### config.mk
export PLATFORM = ihp-sg13g2
export DESIGN_NAME = alu_resp_flat
export DESIGN_NICKNAME = d
export VERILOG_FILES = /design/src/rtl/alu_resp_if.sv /design/src/rtl/alu_resp.sv /design/src/flat_wrapper.sv
export SDC_FILE = /design/constraint.sdc
export NUM_CORES = 1
export LEC_CHECK = 0
export BUFFER_PORTS_ARGS = -buffer_cell sg13g2_buf_2
export CAP_MARGIN = 10
export CORE_MARGIN = 22
export CORE_UTILIZATION = 45
export CTS_CLUSTER_SIZE = 5
export DETAILED_ROUTE_END_ITERATION = 12
export PLACE_DENSITY = 0.7
export SYNTH_ARGS = -nofsm -noshare
export SYNTH_HDL_FRONTEND = slang
export SYNTH_SLANG_ARGS = --single-unit
### constraint.sdc
create_clock -name clk -period 2.3 [get_ports clk]
set_input_delay 0.115 -clock clk [delete_from_list [all_inputs] [get_ports clk]]
set_output_delay 0.115 -clock clk [all_outputs]
set_load 0.05 [all_outputs]
### src/rtl/alu_resp_if.sv
// Request/response bundle between an ALU initiator and the alu_resp execution unit.
interface alu_resp_if #(
  parameter int TAG_W = 4
);
  logic             req_valid;
  logic             req_ready;
  logic [7:0]       req_a;
  logic [7:0]       req_b;
  logic [2:0]       req_sel;
  logic [TAG_W-1:0] req_tag;
  logic             rsp_valid;
  logic             rsp_ready;
  logic [7:0]       rsp_result;
  logic [3:0]       rsp_nzvc;
  logic [TAG_W-1:0] rsp_tag;
  logic [15:0]      rsp_count;

  modport master (
    output req_valid, req_a, req_b, req_sel, req_tag, rsp_ready,
    input  req_ready, rsp_valid, rsp_result, rsp_nzvc, rsp_tag, rsp_count
  );

  modport slave (
    input  req_valid, req_a, req_b, req_sel, req_tag, rsp_ready,
    output req_ready, rsp_valid, rsp_result, rsp_nzvc, rsp_tag, rsp_count
  );
endinterface

### src/rtl/alu_resp.sv
// Streaming 8-op ALU: result/NZVC/tag written into a 2-entry response FIFO on accept (1-cycle latency).
// req_ready depends only on registered fill level; consumer stalls hold the head stable.
module alu_resp #(
  parameter int TAG_W = 4
) (
  input  logic       clk,
  input  logic       rst_n,
  alu_resp_if.slave  bus
);

  typedef struct packed {
    logic [7:0]       result;
    logic [3:0]       nzvc;
    logic [TAG_W-1:0] tag;
  } rsp_ent_t;

  rsp_ent_t    mem_q [2];
  logic [1:0]  count_q, count_d;
  logic        wr_ptr_q, rd_ptr_q;
  logic [15:0] rsp_count_q, rsp_count_d;
  logic        init_q;
  logic        push, pop;
  rsp_ent_t    alu_ent;

  logic [7:0]  opb;
  logic [8:0]  sum9;
  logic [7:0]  res;
  logic        ovf, cry;

  always_comb begin
    opb  = bus.req_b;
    sum9 = '0;
    res  = '0;
    ovf  = 1'b0;
    cry  = 1'b0;
    if (bus.req_sel == 3'd1 || bus.req_sel == 3'd3) begin
      opb = 8'd1;
    end
    case (bus.req_sel)
      3'd0, 3'd1: begin
        sum9 = {1'b0, bus.req_a} + {1'b0, opb};
        res  = sum9[7:0];
        cry  = sum9[8];
        ovf  = (bus.req_a[7] == opb[7]) && (res[7] != bus.req_a[7]);
      end
      3'd2, 3'd3: begin
        // Bit 8 of the 9-bit difference is the unsigned borrow.
        sum9 = {1'b0, bus.req_a} - {1'b0, opb};
        res  = sum9[7:0];
        cry  = sum9[8];
        ovf  = (bus.req_a[7] != opb[7]) && (res[7] != bus.req_a[7]);
      end
      3'd4:    res = bus.req_a & bus.req_b;
      3'd5:    res = bus.req_a | bus.req_b;
      3'd6:    res = bus.req_a ^ bus.req_b;
      default: res = ~bus.req_a;
    endcase
    alu_ent.result = res;
    alu_ent.nzvc   = {res[7], (res == 8'h00), ovf, cry};
    alu_ent.tag    = bus.req_tag;
  end

  // init_q keeps req_ready low until the first edge after reset releases.
  assign bus.req_ready = rst_n && init_q && (count_q != 2'd2);
  assign bus.rsp_valid = (count_q != 2'd0);

  assign push = bus.req_valid && bus.req_ready;
  assign pop  = bus.rsp_valid && bus.rsp_ready;

  always_comb begin
    count_d     = count_q + {1'b0, push} - {1'b0, pop};
    rsp_count_d = rsp_count_q + {15'd0, pop};
  end

  always_ff @(posedge clk) begin
    if (!rst_n) begin
      mem_q[0]    <= '0;
      mem_q[1]    <= '0;
      count_q     <= 2'd0;
      wr_ptr_q    <= 1'b0;
      rd_ptr_q    <= 1'b0;
      rsp_count_q <= 16'd0;
      init_q      <= 1'b0;
    end else begin
      init_q      <= 1'b1;
      count_q     <= count_d;
      rsp_count_q <= rsp_count_d;
      if (push) begin
        mem_q[wr_ptr_q] <= alu_ent;
        wr_ptr_q        <= ~wr_ptr_q;
      end
      if (pop) begin
        rd_ptr_q <= ~rd_ptr_q;
      end
    end
  end

  assign bus.rsp_result = mem_q[rd_ptr_q].result;
  assign bus.rsp_nzvc   = mem_q[rd_ptr_q].nzvc;
  assign bus.rsp_tag    = mem_q[rd_ptr_q].tag;
  assign bus.rsp_count  = rsp_count_q;

endmodule

### src/flat_wrapper.sv
// flat-port wrapper written by rule: the top's interface ports become plain ports
module alu_resp_flat 
#(
  parameter int TAG_W = 4
)
  (clk, rst_n, bus_req_valid, bus_req_a, bus_req_b, bus_req_sel, bus_req_tag, bus_rsp_ready, bus_req_ready, bus_rsp_valid, bus_rsp_result, bus_rsp_nzvc, bus_rsp_tag, bus_rsp_count);
  alu_resp_if #(.TAG_W(TAG_W)) bus_i ();
  input  logic clk;
  input  logic rst_n;
  input wire logic [$bits(bus_i.req_valid)-1:0] bus_req_valid;
  input wire logic [$bits(bus_i.req_a)-1:0] bus_req_a;
  input wire logic [$bits(bus_i.req_b)-1:0] bus_req_b;
  input wire logic [$bits(bus_i.req_sel)-1:0] bus_req_sel;
  input wire logic [$bits(bus_i.req_tag)-1:0] bus_req_tag;
  input wire logic [$bits(bus_i.rsp_ready)-1:0] bus_rsp_ready;
  output wire logic [$bits(bus_i.req_ready)-1:0] bus_req_ready;
  output wire logic [$bits(bus_i.rsp_valid)-1:0] bus_rsp_valid;
  output wire logic [$bits(bus_i.rsp_result)-1:0] bus_rsp_result;
  output wire logic [$bits(bus_i.rsp_nzvc)-1:0] bus_rsp_nzvc;
  output wire logic [$bits(bus_i.rsp_tag)-1:0] bus_rsp_tag;
  output wire logic [$bits(bus_i.rsp_count)-1:0] bus_rsp_count;
  assign bus_i.req_valid = bus_req_valid;
  assign bus_i.req_a = bus_req_a;
  assign bus_i.req_b = bus_req_b;
  assign bus_i.req_sel = bus_req_sel;
  assign bus_i.req_tag = bus_req_tag;
  assign bus_i.rsp_ready = bus_rsp_ready;
  assign bus_req_ready = bus_i.req_ready;
  assign bus_rsp_valid = bus_i.rsp_valid;
  assign bus_rsp_result = bus_i.rsp_result;
  assign bus_rsp_nzvc = bus_i.rsp_nzvc;
  assign bus_rsp_tag = bus_i.rsp_tag;
  assign bus_rsp_count = bus_i.rsp_count;
  alu_resp #(.TAG_W(TAG_W)) u_core (.clk(clk), .rst_n(rst_n), .bus(bus_i));
endmodule
### Word-level counts from Yosys, hierarchy flattened

Memory sizes are Yosys's and may differ from the RTL's. A register that Yosys moved wholly into a read port is not among the register bits.
Cells that the tools add are included.

* bits in registers: 21
* RAM bits: 32
* output and inout bits: 34
* memories: 1

* $add $sub $neg: 5
* eq/ne operators: 11
* muxes and demuxes: 14
* bitwise gates (word level): 6
* reduce and logical (&&, ||, !) cells: 13

Memory list
* u_core.mem_q: words 2, width 16, read ports 1, clocked after memory_dff 1, write ports 2, line alu_resp.sv:17 `rsp_ent_t mem_q [2];`

Operator list (number)
* 8-bit case mux with 5 select lines: 1
* 16-bit by 1-bit adder with 16-bit output: 1
* 16-bit two-way mux: 1
* 16-bit OR reduction: 1
* 8-bit by 8-bit adder with 9-bit output: 1
* 3-bit equality test (second input constant): 3
* 1-bit two-way mux: 9
* 8-bit by 8-bit subtractor with 9-bit output: 1
* 8-bit AND: 1
* 8-bit logical NOT: 1
* 8-bit two-way mux: 1
* 8-bit NOT: 1
* 8-bit OR: 1
* 8-bit bitwise XOR: 1
* 3-bit by 2-bit equality test with 1-bit output (second input constant): 2
* 1-bit logical AND: 6
* 1-bit case mux with 2 select lines: 2
* 2-bit OR reduction: 2
* 3-bit by 1-bit equality test with 1-bit output (second input constant): 1
* 3-bit logical NOT: 1
* 1-bit != test: 3
* 2-bit by 1-bit adder with 2-bit output: 1
* 2-bit != test (second input constant): 1
* 1-bit NOT: 2
* 4 further kinds: 4

### Depth between registers and ports, before layout

Gate-level depths: netlist of the first run.

* depth in word-level cells: 8
* gate-level depth with buffers: 12
* gate-level depth less buffers: 9

### Least setup slack after synthesis of the first run

OpenSTA, ideal clock, no wires.

* path type: register to register
* start point: register u_core.rsp_count_q[1], in the netlist u_core.bus.rsp_count[1]
* end point: register u_core.rsp_count_q[15], in the netlist u_core.bus.rsp_count[15]
* library setup time: 122 ps
* arrival: 1556 ps
* setup slack: 622 ps
* cell stages (with the launch flop): 11
* buffers on the path: 1
* clock period less this slack: 1678 ps
* cells stage by stage: dfrbpq_1 > nand3_1 > nor2_2 > and4_1 > nand3_1 > nor2_2 > and4_1 > buf_2 > nand4_1 > xor2_1 > nor2_1

* word-level cells in the longest chain between the ends: 1

RTL lines
* start, declared: line alu_resp.sv:20 `logic [15:0] rsp_count_q, rsp_count_d;`
* start signal, assigned: line alu_resp.sv:87 `rsp_count_q <= rsp_count_d;`
* 16-bit by 1-bit adder with 16-bit output: line alu_resp.sv:72 `rsp_count_d = rsp_count_q + {15'd0, pop};`

No other way between the ends.
A chain may end at the register's enable or synchronous reset.

==> impl_metrics.ini, run 1 <==
[timing]
rsz0062_at_grt = no
drv_fanout = 0
final_hold_viol_count = 0
fmax_mhz = 551
final-setup-viol-count = 0
finClkSkew_ns = 0.00545
fin_ws_ns = 0.486
relSlewSlack_pct = 86.5
tns_ns = 0
finalCritPeriodShare_pct = 78.9
whs_ns = 0.0700
worst_slew_pin_slew_ns = 0.338
finalMaxSlewViolations = 0
period_minus_slack_ns = 1.81

[critical_path]
r2r-start = u_core.count_q[0]$_SDFF_PN0_
ff2ff_path_depth = 9
critPathLaunchType = input port
crit_arrival_ns = 1.92
r2r_end = u_core.bus.rsp_count[15]$_SDFF_PN0_
r2r_setup_slack_ns = 0.55
required_ns = 2.40
end_kind = flop
startpoint = bus_req_sel[2]
worstPathMaxFanout = 8
worstSetupPathType = in -> reg

[power_and_ir_drop]
peakVddDrop_uv = 4440
p_sw_share_pct = 22.0
combPwrFrac_pct = 17.8
power_frac_clock_pct = 17.8
p_switching_uw = 429
pwr-share-seq_pct = 64.4
p_leak_uw = 0.499
p_int_uw = 1520
powerDensity_nw_per_um2 = 238

[final_layout]
antennaDiodeCount = 0
drive_gt1_share_pct = 11.8
fill_cells = 949
synthToLayoutAreaGrowth_pct = 13.2
final_util_pct = 52.0
fin_nets = 680

[route]
vias_per_cell = 5.91
wl_um = 14200
drtIter0Drc = 290
vias = 3868
drt-pass1-iter-count = 4
drt-wirelength-per-cell_um = 21.7
ant_nets = 0
drc = 0

[clock_network]
clock_latency_ns = 0.24
cts_buffer_depth = 2
htree_levels = 3
cts_buffers = 9
cts_tree = done
numClockSinks = 52
postCtsSetupBuffers = 0
clk_pin_slew_ns = 0.05
cts_root_buffer = buf_4

[grt]
grt-ovfl-total = 0
track_usage_pct = 6.68
grt_pass1_wl_um = 23100
antenna_found_initial = 0
grt_pass1_vias = 3864
grt_max_degree = 9

[logic_synthesis]
synth-seq-cells = 52
syn_area_um2 = 7260
avgSynthCellArea_um2 = 13.6
synth_warnings = 1
ys_types = 35
yosysSeqAreaShare_pct = 35.1
netlist_instances = 535

[status]
status = complete, no violations

[worst_hold_path]
worstHoldPathCells = 3
hp-class = in -> reg
hold_end = u_core.mem_q[0][2]$_SDFFCE_PN0P_
hp-start = bus_req_tag[2]

[flow_run]
cap_viol_max_count = 0

[place]
dpl.hpwl_um = 11600
place_ws_ns = 0.276
io_buffers = 60
gp_congestion = 0.511

[floorplan]
die_h_um = 171
taps = 0
core-area_um2 = 15800
fp-row-count = 33
initial_core_util_pct = 45.9
ioPinCount = 61
die-area_um2 = 29300
die_w_um = 171
==> stage by stage <==
step / total power, µW / area, µm² / instances
2_1_floorplan: 1540 / 7630 / 586
3_3_place_gp: 1610 / 8050 / 641
3_5_place_dp: 1620 / 8050 / 641
4_1_cts: 1960 / 8220 / 655
5_1_grt: 2030 / 8220 / 655
6_report: 1950 / 8220 / 655
==> kinds of logic (layout without fill, tap and decap cells) <==
group,Yosys count,in the layout,share of synthesized area (%)
other cells,1,52,0.0999
flops,52,52,35.1
buf+inv,72,141,7.82
mux,17,17,4.25
xor+xnor,31,31,6.20
compound gates,121,121,16.7
simple gates,241,241,29.9
==> critical path, stage by stage <==
cell	delay [ns]
buf_2	0.10
nand2b_1	0.10
buf_1	0.14
buf_1	0.18
a21oi_2	0.12
o21ai_1	0.19
a221oi_1	0.15
o21ai_1	0.13
mux2_1	0.19
or4_1	0.18
or4_1	0.23
o21ai_1	0.10
==> synthesized netlist by cell type (all sizes together) <==
master  number  share of area (%)
and3         5               0.87
a21o         6                1.0
dfrbpq      52                 35
inv         23                1.7
mux2        17                4.2
nand2b      10                1.3
and2        15                1.9
nor2        55                5.6
xor2        12                2.4
and4         5                1.0
or4          7                1.4
nand4        9                1.3
a221oi      12                2.4
xnor2       19                3.8
or2          9                1.1
nand2       48                4.8
o21ai       59                7.4
nor2b        9                1.1
tiehi        1               0.10
or3          5               0.87
nand3       46                5.7
a22oi        8                1.2
nor4         5               0.90
buf         49                6.1
a21oi       36                4.6
nor3        10                1.3
nand3b       3               0.52
==> layout make-up <==
type                            instances  area (µm²)  share of cell area [%]
Clock buffer                            9         131                    1.59
Clock inverter                          4        21.8                   0.265
Inverter                               23         125                    1.52
Multi-Input combinational cell        410        4140                    50.4
Sequential cell                        52        2550                    31.0
Tie cell                               52         377                    4.59
Timing Repair Buffer                  105         880                    10.7
==> repair_timing <==
item                                    in CTS  in global routing
hold buffers                                 1                  0
gates resized for setup                      0                  0
hold endpoints to repair                     1                  0
endpoints found under the setup margin       0                  0
==> power groups by stage <==
stage               Combinational, µW  Sequential [µW]  Clock [µW]
global route                      384             1260         391
finish                            348             1260         348
global placement                  338             1280           0
CTS                               346             1260         359
floorplan                         264             1270           0
detailed placement                343             1280           0
==> cell usage in the layout (no fill, tap or decap), types with 17 or more instances in the layout <==
master / count
inv_1: 27
a21oi_1: 34
buf_1: 44
buf_2: 60
xnor2_1: 19
o21ai_1: 59
mux2_1: 17
nand3_1: 46
nor2_1: 52
tiehi: 52
nand2_1: 48
dfrbpq_1: 52
==> worst max path at each step <==
| stage | to | slack [ns] |
|---|---|---|
| 2_1_floorplan | u_core.bus.rsp_count[15]$_SDFF_PN0_ | 0.62 |
| 3_3_place_gp | u_core.mem_q[0][6]$_SDFFCE_PN0P_ | 0.38 |
| 3_5_place_dp | u_core.mem_q[1][6]$_SDFFCE_PN0P_ | 0.28 |
| 4_1_cts | u_core.mem_q[1][6]$_SDFFCE_PN0P_ | 0.52 |
| 5_1_grt | u_core.bus.rsp_count[15]$_SDFF_PN0_ | 0.35 |
| 6_report | u_core.mem_q[1][6]$_SDFFCE_PN0P_ | 0.49 |
==> flip-flops by register name, indices dropped and copies added, names as in the netlist, named ones only <==
| signal | cells |
|---|---|
| u_core.bus.rsp_count | 16 |
| u_core.count_q | 2 |
| u_core.init_q | 1 |
| u_core.mem_q | 30 |
| u_core.rd_ptr_q | 1 |
| u_core.wr_ptr_q | 1 |
==> routing by layer <==
layer | GRT usage (%) | wire, µm
Metal5 | 0 | 0
Metal4 | 0 | 387
Metal3 | 10.5 | 6320
Metal2 | 17.0 | 7530
No activity file was read; power rests on OpenSTA's default activity.
==> run 2, diff against run 1 <==
clock period = 1.85 ns   (was 2.3 ns; I/O delays follow)
==> run 2 against run 1 <==
Combinational power grew 25%. Critical path depth shrank 3. Clock power grew 22%. Global-route usage is essentially flat. Cell count grew 1.1%. Die area is the same. Largest power group unchanged. Highest routed layer unchanged.
==> impl_metrics.ini, run 2 (same netlist as run 1, synthesis figures left out) <==
[status]
status = complete, no violations

[power_and_ir_drop]
p_sw_share_pct = 21.7
power_frac_clock_pct = 17.5
combPwrFrac_pct = 18.0
pwr-share-seq_pct = 64.6
power.total_uw = 2430
peakVddDrop_uv = 6780
p_int_uw = 1900
p_leak_uw = 0.496
p_switching_uw = 526
powerDensity_nw_per_um2 = 292

[timing]
whs_ns = 0.0534
tns_ns = 0
final-setup-viol-count = 0
finalCritPeriodShare_pct = 89.2
finClkSkew_ns = 0.00370
fmax_mhz = 606
worst_slew_pin_slew_ns = 0.284
relSlewSlack_pct = 88.7
rsz0062_at_grt = no
drv_fanout = 0
period_minus_slack_ns = 1.65
finalMaxSlewViolations = 0
final_hold_viol_count = 0

[route]
drc = 0
drtIter0Drc = 209
drt-wirelength-per-cell_um = 21.6
vias_per_cell = 5.78
vias = 3825
drt-pass1-iter-count = 4
wl_um = 14300
ant_nets = 0

[floorplan]
fp-row-count = 33
ioPinCount = 61
die_h_um = 171
die_w_um = 171
die-area_um2 = 29300
taps = 0
core-area_um2 = 15800
initial_core_util_pct = 45.9

[grt]
antenna_found_initial = 0
grt_pass1_wl_um = 23400
track_usage_pct = 6.73
grt_max_degree = 9
grt_pass1_vias = 3905
grt-ovfl-total = 0

[clock_network]
numClockSinks = 52
htree_levels = 3
clock_latency_ns = 0.23
cts_buffers = 9
clk_pin_slew_ns = 0.05
cts_tree = done
cts_root_buffer = buf_4
cts_buffer_depth = 2
postCtsSetupBuffers = 0

[worst_hold_path]
worstHoldPathCells = 3
hp-class = in -> reg

[critical_path]
critPathLaunchType = flop
worstPathMaxFanout = 7
slowest_delay_ns = 0.24
cp_slowest_cell = dfrbpq_1
crit_arrival_ns = 1.77
r2r_setup_slack_ns = 0.20
ff2ff_path_depth = 9
crit_chain = o21ai_1, nor2_2, and4_1, nand3_1, nor2_2, and4_1, nand4_1, xor2_1, nor2_1
end_kind = flop
worstSetupPathType = reg -> reg
required_ns = 1.96

[final_layout]
synthToLayoutAreaGrowth_pct = 14.3
drive_gt1_share_pct = 12.4
most-common-layout-cells = 63 x buf_2, 59 x o21ai_1, 52 x nor2_1, 52 x dfrbpq_1, 52 x tiehi
final_util_pct = 52.5
largest_reg_flops = 30
top_register = u_core.mem_q
fill_cells = 942
fin_nets = 687
antennaDiodeCount = 0
mostFrequentLayoutCell = buf_2

[flow_run]
cap_viol_max_count = 0

[place]
io_buffers = 60
gp_congestion = 0.506
dpl.hpwl_um = 11700
[run 2: cell types whose count changed in the layout (fill, tap and decap cells not counted)]
| cell | previous run | this run |
|---|---|---|
| buf_2 | 60 | 63 |
| buf_1 | 44 | 46 |
| buf_8 | 0 | 1 |
| buf_4 | 9 | 10 |
[run 2: metrics by stage]
stage | cells | worst slack [ns] | cell area [µm²]
after floorplan | 586 | 0.172 | 7630
after global routing | 662 | 0.0142 | 8300
after CTS | 662 | 0.187 | 8300
after detailed placement | 648 | -0.00860 | 8130
after global placement | 648 | 0.0697 | 8130
final | 662 | 0.199 | 8300
[run 2: final cells by class]
cell class | count | area [µm²] | area share [%]
sequential | 52 | 2550 | 30.7
timing repair buffer | 112 | 960 | 11.6
tie | 52 | 377 | 4.55
multi-input combinational | 410 | 4140 | 49.9
inverter | 23 | 125 | 1.51
clock buffer | 9 | 131 | 1.57
clock inverter | 4 | 21.8 | 0.262
[run 2: path summary, 6_finish.rpt]
| path | end | startpoint |
|---|---|---|
| worst min register to register | u_core.mem_q[1][3]$_SDFFCE_PN0P_ | u_core.mem_q[1][3]$_SDFFCE_PN0P_ |
| worst max-delay path | u_core.bus.rsp_count[15]$_SDFF_PN0_ | u_core.count_q[0]$_SDFF_PN0_ |
| worst min-delay path | u_core.mem_q[0][2]$_SDFFCE_PN0P_ | bus_req_tag[2] |
| worst max register to register | u_core.bus.rsp_count[15]$_SDFF_PN0_ | u_core.count_q[0]$_SDFF_PN0_ |
[run 2: critical path, delay by kind of cell, from the launching register on]
family	cells	cell delay, ns
compound gates	1	0.14
xor+xnor	1	0.12
flops	1	0.24
simple gates	7	1.04
[run 2: what timing repair did]
action                                 CTS  global route
gates resized for setup                  0             0
endpoints found under the hold margin    1             0
hold buffers                             1             0
[run 2: metal layers]
layer / track usage (%) / share of wire (%) / vias to the layer above / wire length (µm)
Metal2: 16.8 / 54 / 1689 / 7670
Metal5: 0 / 0 / - / 0
Metal3: 10.8 / 45 / 54 / 6440
Metal4: 0.0157 / 1.3 / 0 / 180
Metal1: - / - / 2082 / -
[run 2: power by group through the flow]
stage / combinational [µW] / clock, µW / sequential, µW
finish: 436 / 424 / 1570
global route: 482 / 490 / 1570
CTS: 434 / 443 / 1570
detailed placement: 431 / 0 / 1590
global placement: 422 / 0 / 1590
floorplan: 329 / 0 / 1580
